===== src/rtl/uart_rx_pkg.sv =====
// uart_rx_pkg: shared state encoding, counter widths and phase helper for the UART receive controller
package uart_rx_pkg;
    localparam int BIT_CNT_W = 4;
    localparam logic [BIT_CNT_W-1:0] BIT_START = '0;
    localparam int STATE_W = 3;
    typedef enum logic [STATE_W-1:0] {
        ST_IDLE   = 3'd0,
        ST_START  = 3'd1,
        ST_DATA   = 3'd2,
        ST_PARITY = 3'd3,
        ST_STOP   = 3'd4,
        ST_CHECK  = 3'd5
    } state_t;
    // true in the phases where the line is being sampled and the counters run
    function automatic logic is_counting(input state_t s);
        return s inside {ST_START, ST_DATA, ST_PARITY, ST_STOP};
    endfunction
endpackage


===== src/rtl/uart_rx_edge_bit_cnt.sv =====
// uart_rx_edge_bit_cnt: oversampling edge counter modulo i_mod with a bit counter advanced on each wrap
module uart_rx_edge_bit_cnt
    import uart_rx_pkg::*;
#(
    parameter int PRESCALE_W = 6
) (
    input  logic                  CLK,
    input  logic                  RST,
    input  logic                  i_en,
    input  logic [PRESCALE_W-1:0] i_mod,
    output logic [PRESCALE_W-1:0] o_edge_cnt,
    output logic [BIT_CNT_W-1:0]  o_bit_cnt,
    output logic                  o_wrap
);
    logic [PRESCALE_W-1:0] r_edge_cnt;
    logic [BIT_CNT_W-1:0]  r_bit_cnt;
    assign o_wrap     = r_edge_cnt == i_mod - PRESCALE_W'(1);
    assign o_edge_cnt = r_edge_cnt;
    assign o_bit_cnt  = r_bit_cnt;
    // dropping the enable clears both counters so the next phase sequence starts from bit 0, edge 0
    always_ff @(posedge CLK) begin
        if (RST || !i_en) begin
            r_edge_cnt <= '0;
            r_bit_cnt  <= BIT_START;
        end else if (o_wrap) begin
            r_edge_cnt <= '0;
            r_bit_cnt  <= r_bit_cnt + BIT_CNT_W'(1);
        end else begin
            r_edge_cnt <= r_edge_cnt + PRESCALE_W'(1);
        end
    end
endmodule


===== src/rtl/uart_rx_ctrl.sv =====
// uart_rx_ctrl: UART receive sequencer driving phase enables and qualifying each frame
module uart_rx_ctrl
    import uart_rx_pkg::*;
#(
    parameter int PRESCALE_W = 6,
    parameter int DATA_W     = 8
) (
    input  logic                  CLK,
    input  logic                  RST,
    input  logic                  rx_in,
    input  logic [PRESCALE_W-1:0] prescale,
    input  logic                  par_en,
    input  logic                  strt_glitch,
    input  logic                  par_err,
    input  logic                  stp_err,
    output logic [PRESCALE_W-1:0] edge_cnt,
    output logic [BIT_CNT_W-1:0]  bit_cnt,
    output logic                  dat_samp_en,
    output logic                  strt_chk_en,
    output logic                  deser_en,
    output logic                  par_chk_en,
    output logic                  stp_chk_en,
    output logic                  data_valid,
    output logic                  frame_err
);
    state_t                r_state, w_next;
    logic [PRESCALE_W-1:0] r_prescale;
    logic                  r_par_en, r_par_err_q;
    logic                  w_wrap, w_start, w_cnt_en, w_err;
    assign w_start = (r_state == ST_IDLE || r_state == ST_CHECK) && !rx_in;
    assign w_err   = stp_err | r_par_err_q;
    uart_rx_edge_bit_cnt #(.PRESCALE_W(PRESCALE_W)) u_cnt (
        .CLK        (CLK),
        .RST        (RST),
        .i_en       (w_cnt_en),
        .i_mod      (r_prescale),
        .o_edge_cnt (edge_cnt),
        .o_bit_cnt  (bit_cnt),
        .o_wrap     (w_wrap)
    );
    // next state, phase enables and the CHECK-cycle verdict
    always_comb begin
        w_next = r_state;
        unique case (r_state)
            ST_IDLE:   w_next = rx_in ? ST_IDLE : ST_START;
            ST_START:  w_next = w_wrap ? ST_DATA : ST_START;
            ST_DATA:
                if (bit_cnt == BIT_CNT_W'(1) && edge_cnt == '0 && strt_glitch)
                    w_next = ST_IDLE;
                else if (bit_cnt == BIT_CNT_W'(DATA_W) && w_wrap)
                    w_next = r_par_en ? ST_PARITY : ST_STOP;
            ST_PARITY: w_next = w_wrap ? ST_STOP : ST_PARITY;
            ST_STOP:   w_next = w_wrap ? ST_CHECK : ST_STOP;
            ST_CHECK:  w_next = rx_in ? ST_IDLE : ST_START;
            default:   w_next = ST_IDLE;
        endcase
        w_cnt_en    = is_counting(r_state) && is_counting(w_next);
        dat_samp_en = is_counting(r_state);
        strt_chk_en = r_state == ST_START;
        deser_en    = r_state == ST_DATA;
        par_chk_en  = r_state == ST_PARITY;
        stp_chk_en  = r_state == ST_STOP;
        data_valid  = r_state == ST_CHECK && !w_err;
        frame_err   = r_state == ST_CHECK && w_err;
    end
    // state register
    always_ff @(posedge CLK) begin
        r_state <= RST ? ST_IDLE : w_next;
    end
    // oversampling ratio and parity mode are frozen for the whole frame once the start edge is seen
    always_ff @(posedge CLK) begin
        if (RST) begin
            r_prescale <= '0;
            r_par_en   <= 1'b0;
        end else if (w_start) begin
            r_prescale <= prescale;
            r_par_en   <= par_en;
        end
    end
    // parity verdict is taken on entering STOP, when the parity checker has seen the whole parity bit
    always_ff @(posedge CLK) begin
        if (RST || r_state == ST_IDLE)
            r_par_err_q <= 1'b0;
        else if (r_state == ST_STOP && edge_cnt == '0)
            r_par_err_q <= par_err;
    end
endmodule


===== config.mk =====
export PLATFORM = asap7
export DESIGN_NAME = uart_rx_ctrl
export DESIGN_NICKNAME = d
export VERILOG_FILES = /design/src/rtl/uart_rx_pkg.sv /design/src/rtl/uart_rx_edge_bit_cnt.sv /design/src/rtl/uart_rx_ctrl.sv
export SDC_FILE = /design/constraint.sdc
export NUM_CORES = 1
export LEC_CHECK = 0
export ABC_AREA = 0
export BUFFER_PORTS_ARGS = -buffer_cell BUFx3_ASAP7_75t_R
export CAP_MARGIN = 20
export CELL_PAD_IN_SITES_DETAIL_PLACEMENT = 1
export CELL_PAD_IN_SITES_GLOBAL_PLACEMENT = 2
export CORE_UTILIZATION = 32
export CORNER = BC
export CTS_BUF_LIST = BUFx4_ASAP7_75t_R BUFx8_ASAP7_75t_R
export CTS_CLUSTER_DIAMETER = 10
export DETAILED_ROUTE_END_ITERATION = 8
export PLACE_DENSITY_LB_ADDON = 0.1
export REMOVE_ABC_BUFFERS = 1
export SLEW_MARGIN = 15
export SYNTH_ARGS = -nofsm -noshare
export SYNTH_HDL_FRONTEND = slang
export SYNTH_SLANG_ARGS = --single-unit

===== constraint.sdc =====
# times in ps, capacitances in fF
create_clock -name CLK -period 220 [get_ports CLK]
set_input_delay 33 -clock CLK [delete_from_list [all_inputs] [get_ports CLK]]
set_output_delay 33 -clock CLK [all_outputs]
set_load 0.5 [all_outputs]

==> flow_metrics.py, run 1 <==
metrics = {
    "detailed_routing": {
        "routed_wl_um": 389,
        "first_iter_violations": 15,
        "postRouteAntennaNets": 0,
        "drt_drc_violations_left": 0,
        "num_vias": 1399,
        "dr.pass1.iters": 2,
        "wire_per_inst_um": 1.56,
        "m4_length_um": 19,
        "wl_m3_um": 195,
        "wl_m2_um": 154,
        "vias_per_cell": 5.62,
    },
    "clocking": {
        "htreeDepth": 1,
        "cts_sinks": 21,
        "clk_latency_ps": 39,
        "path_clk_slew_ps": 17,
        "hold_buffers": 0,
        "cts_tree": "built",
        "cts_made_buffers": 3,
        "cts-root-buf": "BUFx4",
        "max-clock-path-buffers": 2,
    },
    "finish": {
        "nets": 209,
        "final_cell_area_um2": 24.2,
        "num_antenna_cells": 0,
        "area_delta_synth_final_pct": 31.3,
        "fillers": 370,
        "drive_gt1_share_pct": 49.2,
        "final_common_cell": "BUFx3",
        "final_cell_mix": "BUFx3, DFFHQNx1, INVx1",
    },
    "global_routing": {
        "grtUsagem4_pct": 1.64,
        "grt_pass1_wl_um": 656,
        "gr-usage-m3_pct": 11.8,
        "m2_usage_pct": 11.6,
        "overflow": 0,
        "grt_max_degree": 12,
        "grt_pass1_vias": 1488,
        "grt.busiest_layer": "M3",
        "grt_util_all_layers_pct": 5.58,
    },
    "placement": {
        "io_buffers": 29,
        "place.gp.congestion": 0.525,
        "place_hpwl_um": 321,
        "placed_area_um2": 23.5,
    },
    "floorplan": {
        "fp.dieH_um": 9.59,
        "start_util_pct": 33.7,
        "die_area_um2": 91.9,
        "die_w_um": 9.59,
        "io_pins": 30,
        "rows": 27,
        "core_area_um2": 54.7,
    },
    "outcome": {
        "failed_checks": "setup timing",
        "outcome": "finished, violations left",
    },
    "sta": {
        "fin_crit_sh_pct": 102,
        "setup_ws_ps": -4.14,
        "drv_slew": 0,
        "tightest_slew_ps": 40.2,
        "setup_viol": 2,
        "finClkSkew_ps": 1.58,
        "fmax_mhz": 4460,
        "period_needed_ps": 224,
        "finalHoldWorstSlack_ps": 11.8,
        "relSlewSlack_pct": 87.4,
        "rsz0062_at_grt": "yes",
        "hold_viol_final": 0,
    },
    "logic_synthesis": {
        "synth.distinct_cells": 27,
        "synth_cells": 147,
        "ys_ff_latch": 21,
        "synth_area_um2": 18.4,
        "ys_warn_count": 1,
        "syn_avg_cell_area_um2": 0.125,
        "synth_seq_area_share_pct": 33.3,
    },
    "critical_path": {
        "worstPathRequired_ps": 259,
        "crit_type": "reg2reg",
        "worstSetupStartpointType": "flop",
        "critical_path.max_fanout": 5,
        "r2r_slack_ps": -4,
        "cp-end-kind": "flop",
        "crit_arrival_ps": 263,
    },
    "power_and_ir_drop": {
        "leakage_nw": 17.8,
        "p_per_area_nw_per_um2": 13300,
        "ir_worst_vdd_mv": 3.03,
    },
    "min_path": {
        "hold_path.class": "in2reg",
    },
    "job": {
        "maxCapViolCount": 0,
    },
}
layer usage:
layer  vias up  share of wire (%)
M1         587                  -
M2         747                 40
M3          46                 50
M4          19                4.9
M5           0                4.9
M6           0                  0
M7           -                  0
power breakdown:
| part | internal, mW | switching [mW] | leakage [nW] |
|---|---|---|---|
| registers | 0.151 | 0.00642 | 3.47 |
| clock network | 0.0436 | 0.0455 | 0.304 |
| logic | 0.0450 | 0.0307 | 14.0 |
| total | 0.239 | 0.0826 | 17.8 |
path summary, 6_finish.rpt:
check,start,depth (start not counted),endpoint
worst min-delay path,prescale[1],2,r_prescale[1]
worst min register to register,u_cnt.o_bit_cnt[2],2,u_cnt.o_bit_cnt[2]
worst max register to register,r_prescale[3],8,u_cnt.o_bit_cnt[0]
worst max-delay path,r_prescale[3],8,u_cnt.o_bit_cnt[0]
what timing repair did:
item	CTS	global route
gates resized for setup	3	1
pin swaps	6	5
setup buffers	0	1
cloned	1	0
endpoints found under the setup margin	5	6
hold endpoints to repair	0	0
critical path: stages (launching register included):
cell      delay (ps)
DFFHQNx2          50
AND4x2            34
AND3x1            22
OAI21x1            7
AO221x1           26
BUFx6f            16
AND2x4            13
OR4x1             30
OA211x2           24
area by class of cell:
cell class,count,area (um2),area share [%]
flip-flops and latches,21,6.14,25.4
well taps,54,1.57,6.51
inverters,20,0.889,3.68
multi-input cells,98,10.6,43.7
repair buffers,52,4.61,19.1
clock buffers,4,0.408,1.69
state kept, by name (all words and copies together), names as in the netlist:
signal and count:
r_state 3, r_par_en 1, u_cnt.o_edge_cnt 6, u_cnt.o_bit_cnt 4, r_prescale 6, r_par_err_q 1
synth_stat cells:
master,n,area [um2]
XNOR2x2,6,0.962
OAI21x1,3,0.350
NAND2x1,13,1.14
AND4x2,1,0.117
XOR2x2,3,0.481
AND4x1,6,0.612
DFFHQNx1,21,6.12
NAND3x1,2,0.321
AND3x1,13,1.14
INVx1,19,0.831
BUFx6f,2,0.292
NOR2x1,3,0.262
BUFx2,5,0.365
OA21x2,7,0.714
AO221x1,1,0.146
OR4x1,4,0.408
INVx2,1,0.0583
OR3x1,6,0.525
AND2x2,6,0.525
OA211x2,9,1.05
AND5x1,2,0.233
AOI21x1,1,0.117
BUFx12f,1,0.262
OR2x2,5,0.437
AO21x1,3,0.262
NOR3x1,1,0.160
XNOR2x1,3,0.525
per-stage QoR:
stage          setup slack, ps  total power, mW  utilization (%)  TNS, ps  instances
2_1_floorplan            -32.1            0.211                -     -156        139
3_3_place_gp             -8.29            0.235             43.0    -25.4        243
3_5_place_dp             -10.1            0.236             43.0    -30.7        243
4_1_cts                  -5.38            0.323             44.0    -10.4        248
5_1_grt                  -9.67            0.332             44.2    -29.8        249
6_report                 -4.14            0.322             44.2    -4.20        249
cell families after synthesis:
group,count (synthesis),synth area share (%)
simple gates,62,31.9
buf+inv,28,9.82
compound gates,24,14.3
flops,21,33.3
xor+xnor,12,10.7
No activity file was read; power rests on OpenSTA's default activity.
==> run 2, diff against run 1 <==
--- a/config.mk
+++ b/config.mk
@@ -5,12 +5,12 @@
 export SDC_FILE = /design/constraint.sdc
 export NUM_CORES = 1
 export LEC_CHECK = 0
-export ABC_AREA = 0
+export ABC_AREA = 1
 export BUFFER_PORTS_ARGS = -buffer_cell BUFx3_ASAP7_75t_R
 export CAP_MARGIN = 20
 export CELL_PAD_IN_SITES_DETAIL_PLACEMENT = 1
 export CELL_PAD_IN_SITES_GLOBAL_PLACEMENT = 2
-export CORE_UTILIZATION = 32
+export CORE_UTILIZATION = 34
 export CORNER = BC
 export CTS_BUF_LIST = BUFx4_ASAP7_75t_R BUFx8_ASAP7_75t_R
 export CTS_CLUSTER_DIAMETER = 10
==> run 2 against run 1 <==
Compared with the run above: the run still ends with setup timing unresolved; non-clock buffer count rose by 9; flip-flop and latch count did not move; cell count rose by 21%; sequential share of layout area fell by 4.9 points; die area rose by 14%; core utilization rose by 0.93 points; largest power group unchanged.
==> flow_metrics.py, run 2 <==
metrics = {
    "finish": {
        "drive_gt1_share_pct": 49.2,
        "instances_no_fill": 302,
        "final_cell_mix": "BUFx3, INVx1, NAND2x1",
        "num_antenna_cells": 0,
        "final_common_cell": "BUFx3",
        "fillers": 455,
        "nets": 256,
        "area_delta_synth_final_pct": 29.9,
    },
    "sta": {
        "period_needed_ps": 256,
        "fin_crit_sh_pct": 116,
        "finalHoldWorstSlack_ps": 11.2,
        "fmax_mhz": 3910,
        "finClkSkew_ps": 2.18,
        "tightest_slew_ps": 40.3,
        "relSlewSlack_pct": 87.4,
        "rsz0062_at_grt": "yes",
        "hold_viol_final": 0,
        "drv_slew": 0,
        "setup_viol": 11,
        "setup_ws_ps": -35.7,
    },
    "power_and_ir_drop": {
        "leakage_nw": 21.0,
        "p_per_area_nw_per_um2": 12100,
        "seq_power_share_pct": 43.5,
        "swShare_pct": 30.7,
        "p_sw_mw": 0.111,
        "p_comb_share_pct": 32.1,
        "p_int_mw": 0.251,
        "power.share.clock_pct": 24.4,
        "ir_worst_vdd_mv": 3.74,
    },
    "floorplan": {
        "fp.dieH_um": 10.2,
        "die_w_um": 10.2,
        "die_area_um2": 105,
        "rows": 30,
        "core_area_um2": 66.5,
        "io_pins": 30,
        "start_util_pct": 34.7,
    },
    "placement": {
        "dp_cells": 296,
        "io_buffers": 29,
        "place_hpwl_um": 396,
        "place.gp.congestion": 0.562,
    },
    "clocking": {
        "htreeDepth": 1,
        "cts_tree": "built",
        "cts_made_buffers": 3,
        "max-clock-path-buffers": 2,
        "cts_sinks": 21,
        "path_clk_slew_ps": 18,
        "clk_latency_ps": 39,
        "cts-root-buf": "BUFx4",
    },
    "logic_synthesis": {
        "synthTopCellsByArea": "DFFHQNx1, NAND2x1, XOR2x2, NOR3x2, NOR2x1",
        "ys_warn_count": 1,
        "ys_ff_latch": 21,
        "synth_most_common_cell": "INVx1",
        "synth_seq_area_share_pct": 26.5,
        "syn_avg_cell_area_um2": 0.127,
        "yosysTopAreaCellShare_pct": 26.5,
        "synthFlopType": "DFFHQNx1",
        "synth_area_um2": 23.1,
        "synth_commonest_cells": "INVx1, NAND2x1, DFFHQNx1, NOR2x1, XOR2x2",
        "synth.distinct_cells": 25,
        "async_reset_ff_share_pct": 0,
        "synth_top_cell_by_area": "DFFHQNx1",
        "synth_cells": 182,
    },
    "detailed_routing": {
        "num_vias": 1605,
        "postRouteAntennaNets": 0,
        "first_iter_violations": 3,
        "wl_m2_um": 165,
        "wire_per_inst_um": 1.47,
        "highest_layer": "M5",
        "dr.pass1.iters": 2,
        "routed_wl_um": 445,
        "drt_drc_violations_left": 0,
        "wl_m3_um": 240,
        "vias_per_cell": 5.31,
        "m4_length_um": 16,
    },
    "global_routing": {
        "grt_util_all_layers_pct": 5.83,
        "grt_max_degree": 15,
        "grt_pass1_vias": 1738,
        "overflow": 0,
        "grt_pass1_wl_um": 769,
    },
    "min_path": {
        "hold_path.class": "in2reg",
    },
    "outcome": {
        "failed_checks": "setup timing",
        "outcome": "finished, violations left",
    },
    "critical_path": {
        "crit_type": "reg2reg",
        "critical_path.max_fanout": 6,
        "worstSetupStartpointType": "flop",
        "cpPeakStageDelay_ps": 52,
        "crit_arrival_ps": 286,
        "cp-end-kind": "flop",
        "cp_slowest_cell": "DFFHQNx2",
        "worstPathRequired_ps": 250,
        "cp_cell_sequence": "NAND2x2, XOR2x2, NAND2x1, AOI21x1, NAND2x2, NOR2x2, NAND2x2, NAND2x1, AO21x1, NAND2x1, OAI21x1, BUFx6f, NOR3x2",
    },
    "job": {
        "maxCapViolCount": 0,
    },
}
==> run 2: metrics by stage <==
| step | power, mW | setup TNS, ps | worst slack [ps] | area, um2 | utilization, % |
|---|---|---|---|---|---|
| 2_1_floorplan | 0.247 | -1104 | -106 | 22.3 | - |
| 3_3_place_gp | 0.277 | -384 | -37.7 | 29.3 | 44.1 |
| 3_5_place_dp | 0.278 | -468 | -44.7 | 29.3 | 44.1 |
| 4_1_cts | 0.365 | -377 | -37.5 | 29.9 | 45.0 |
| 5_1_grt | 0.375 | -485 | -47.4 | 30.0 | 45.1 |
| 6_report | 0.362 | -358 | -35.7 | 30.0 | 45.1 |
==> run 2: cell type report <==
| class | count | area, um2 | share of cell area (%) |
|---|---|---|---|
| Timing Repair Buffer | 61 | 5.44 | 18.1 |
| Tap cell | 60 | 1.75 | 5.83 |
| Multi-Input combinational cell | 123 | 14.7 | 49.1 |
| Sequential cell | 21 | 6.14 | 20.5 |
| Inverter | 33 | 1.52 | 5.06 |
| Clock buffer | 4 | 0.408 | 1.36 |
==> run 2: final timing paths <==
kind / startpoint / to / slack (ps) / cells past startpoint
setup / recovery: r_prescale[1] / u_cnt.o_edge_cnt[4] / -36 / 13
hold / removal: prescale[0] / r_prescale[0] / 11 / 2
setup reg to reg: r_prescale[1] / u_cnt.o_edge_cnt[4] / -36 / 13
hold reg to reg: u_cnt.o_bit_cnt[3] / u_cnt.o_bit_cnt[3] / 58 / 2
==> run 2: kinds of logic (layout without fill, tap and decap cells) <==
logic type      Yosys count  count (layout)  synth area share [%]
simple gates             79              79                  39.5
flops                    21              21                  26.5
buf+inv                  38              98                  9.85
compound gates           30              30                  14.3
xor+xnor                 14              14                  9.73
==> run 2: power groups by stage <==
stage	clock (mW)	combinational, mW	sequential (mW)
floorplan	0	0.0847	0.162
global placement	0	0.115	0.162
detailed placement	0	0.116	0.162
CTS	0.0907	0.117	0.157
global route	0.0956	0.122	0.158
finish	0.0883	0.116	0.157
==> run 2: routing by layer <==
metal	vias to the layer above	track usage [%]
M1	682	-
M2	855	11.6
M3	44	12.8
M4	24	1.40
M5	0	2.34
M6	0	0
M7	-	0
==> run 2: worst max-delay path, delay by kind of cell (launching register included) <==
family	cells	cell delay [ps]
flip-flops	1	52
XOR/XNOR	1	28
AND/OR/NAND/NOR	8	99
buffers and inverters	1	22
AO/OA/AOI/OAI	3	40
==> run 2: repair_timing <==
item | in CTS | in global routing
hold buffers | 0 | 1
resized for setup | 2 | 0
setup endpoints to repair | 13 | 13
setup buffers | 3 | 1
pin swaps | 2 | 1
endpoints found under the hold margin | 0 | 1
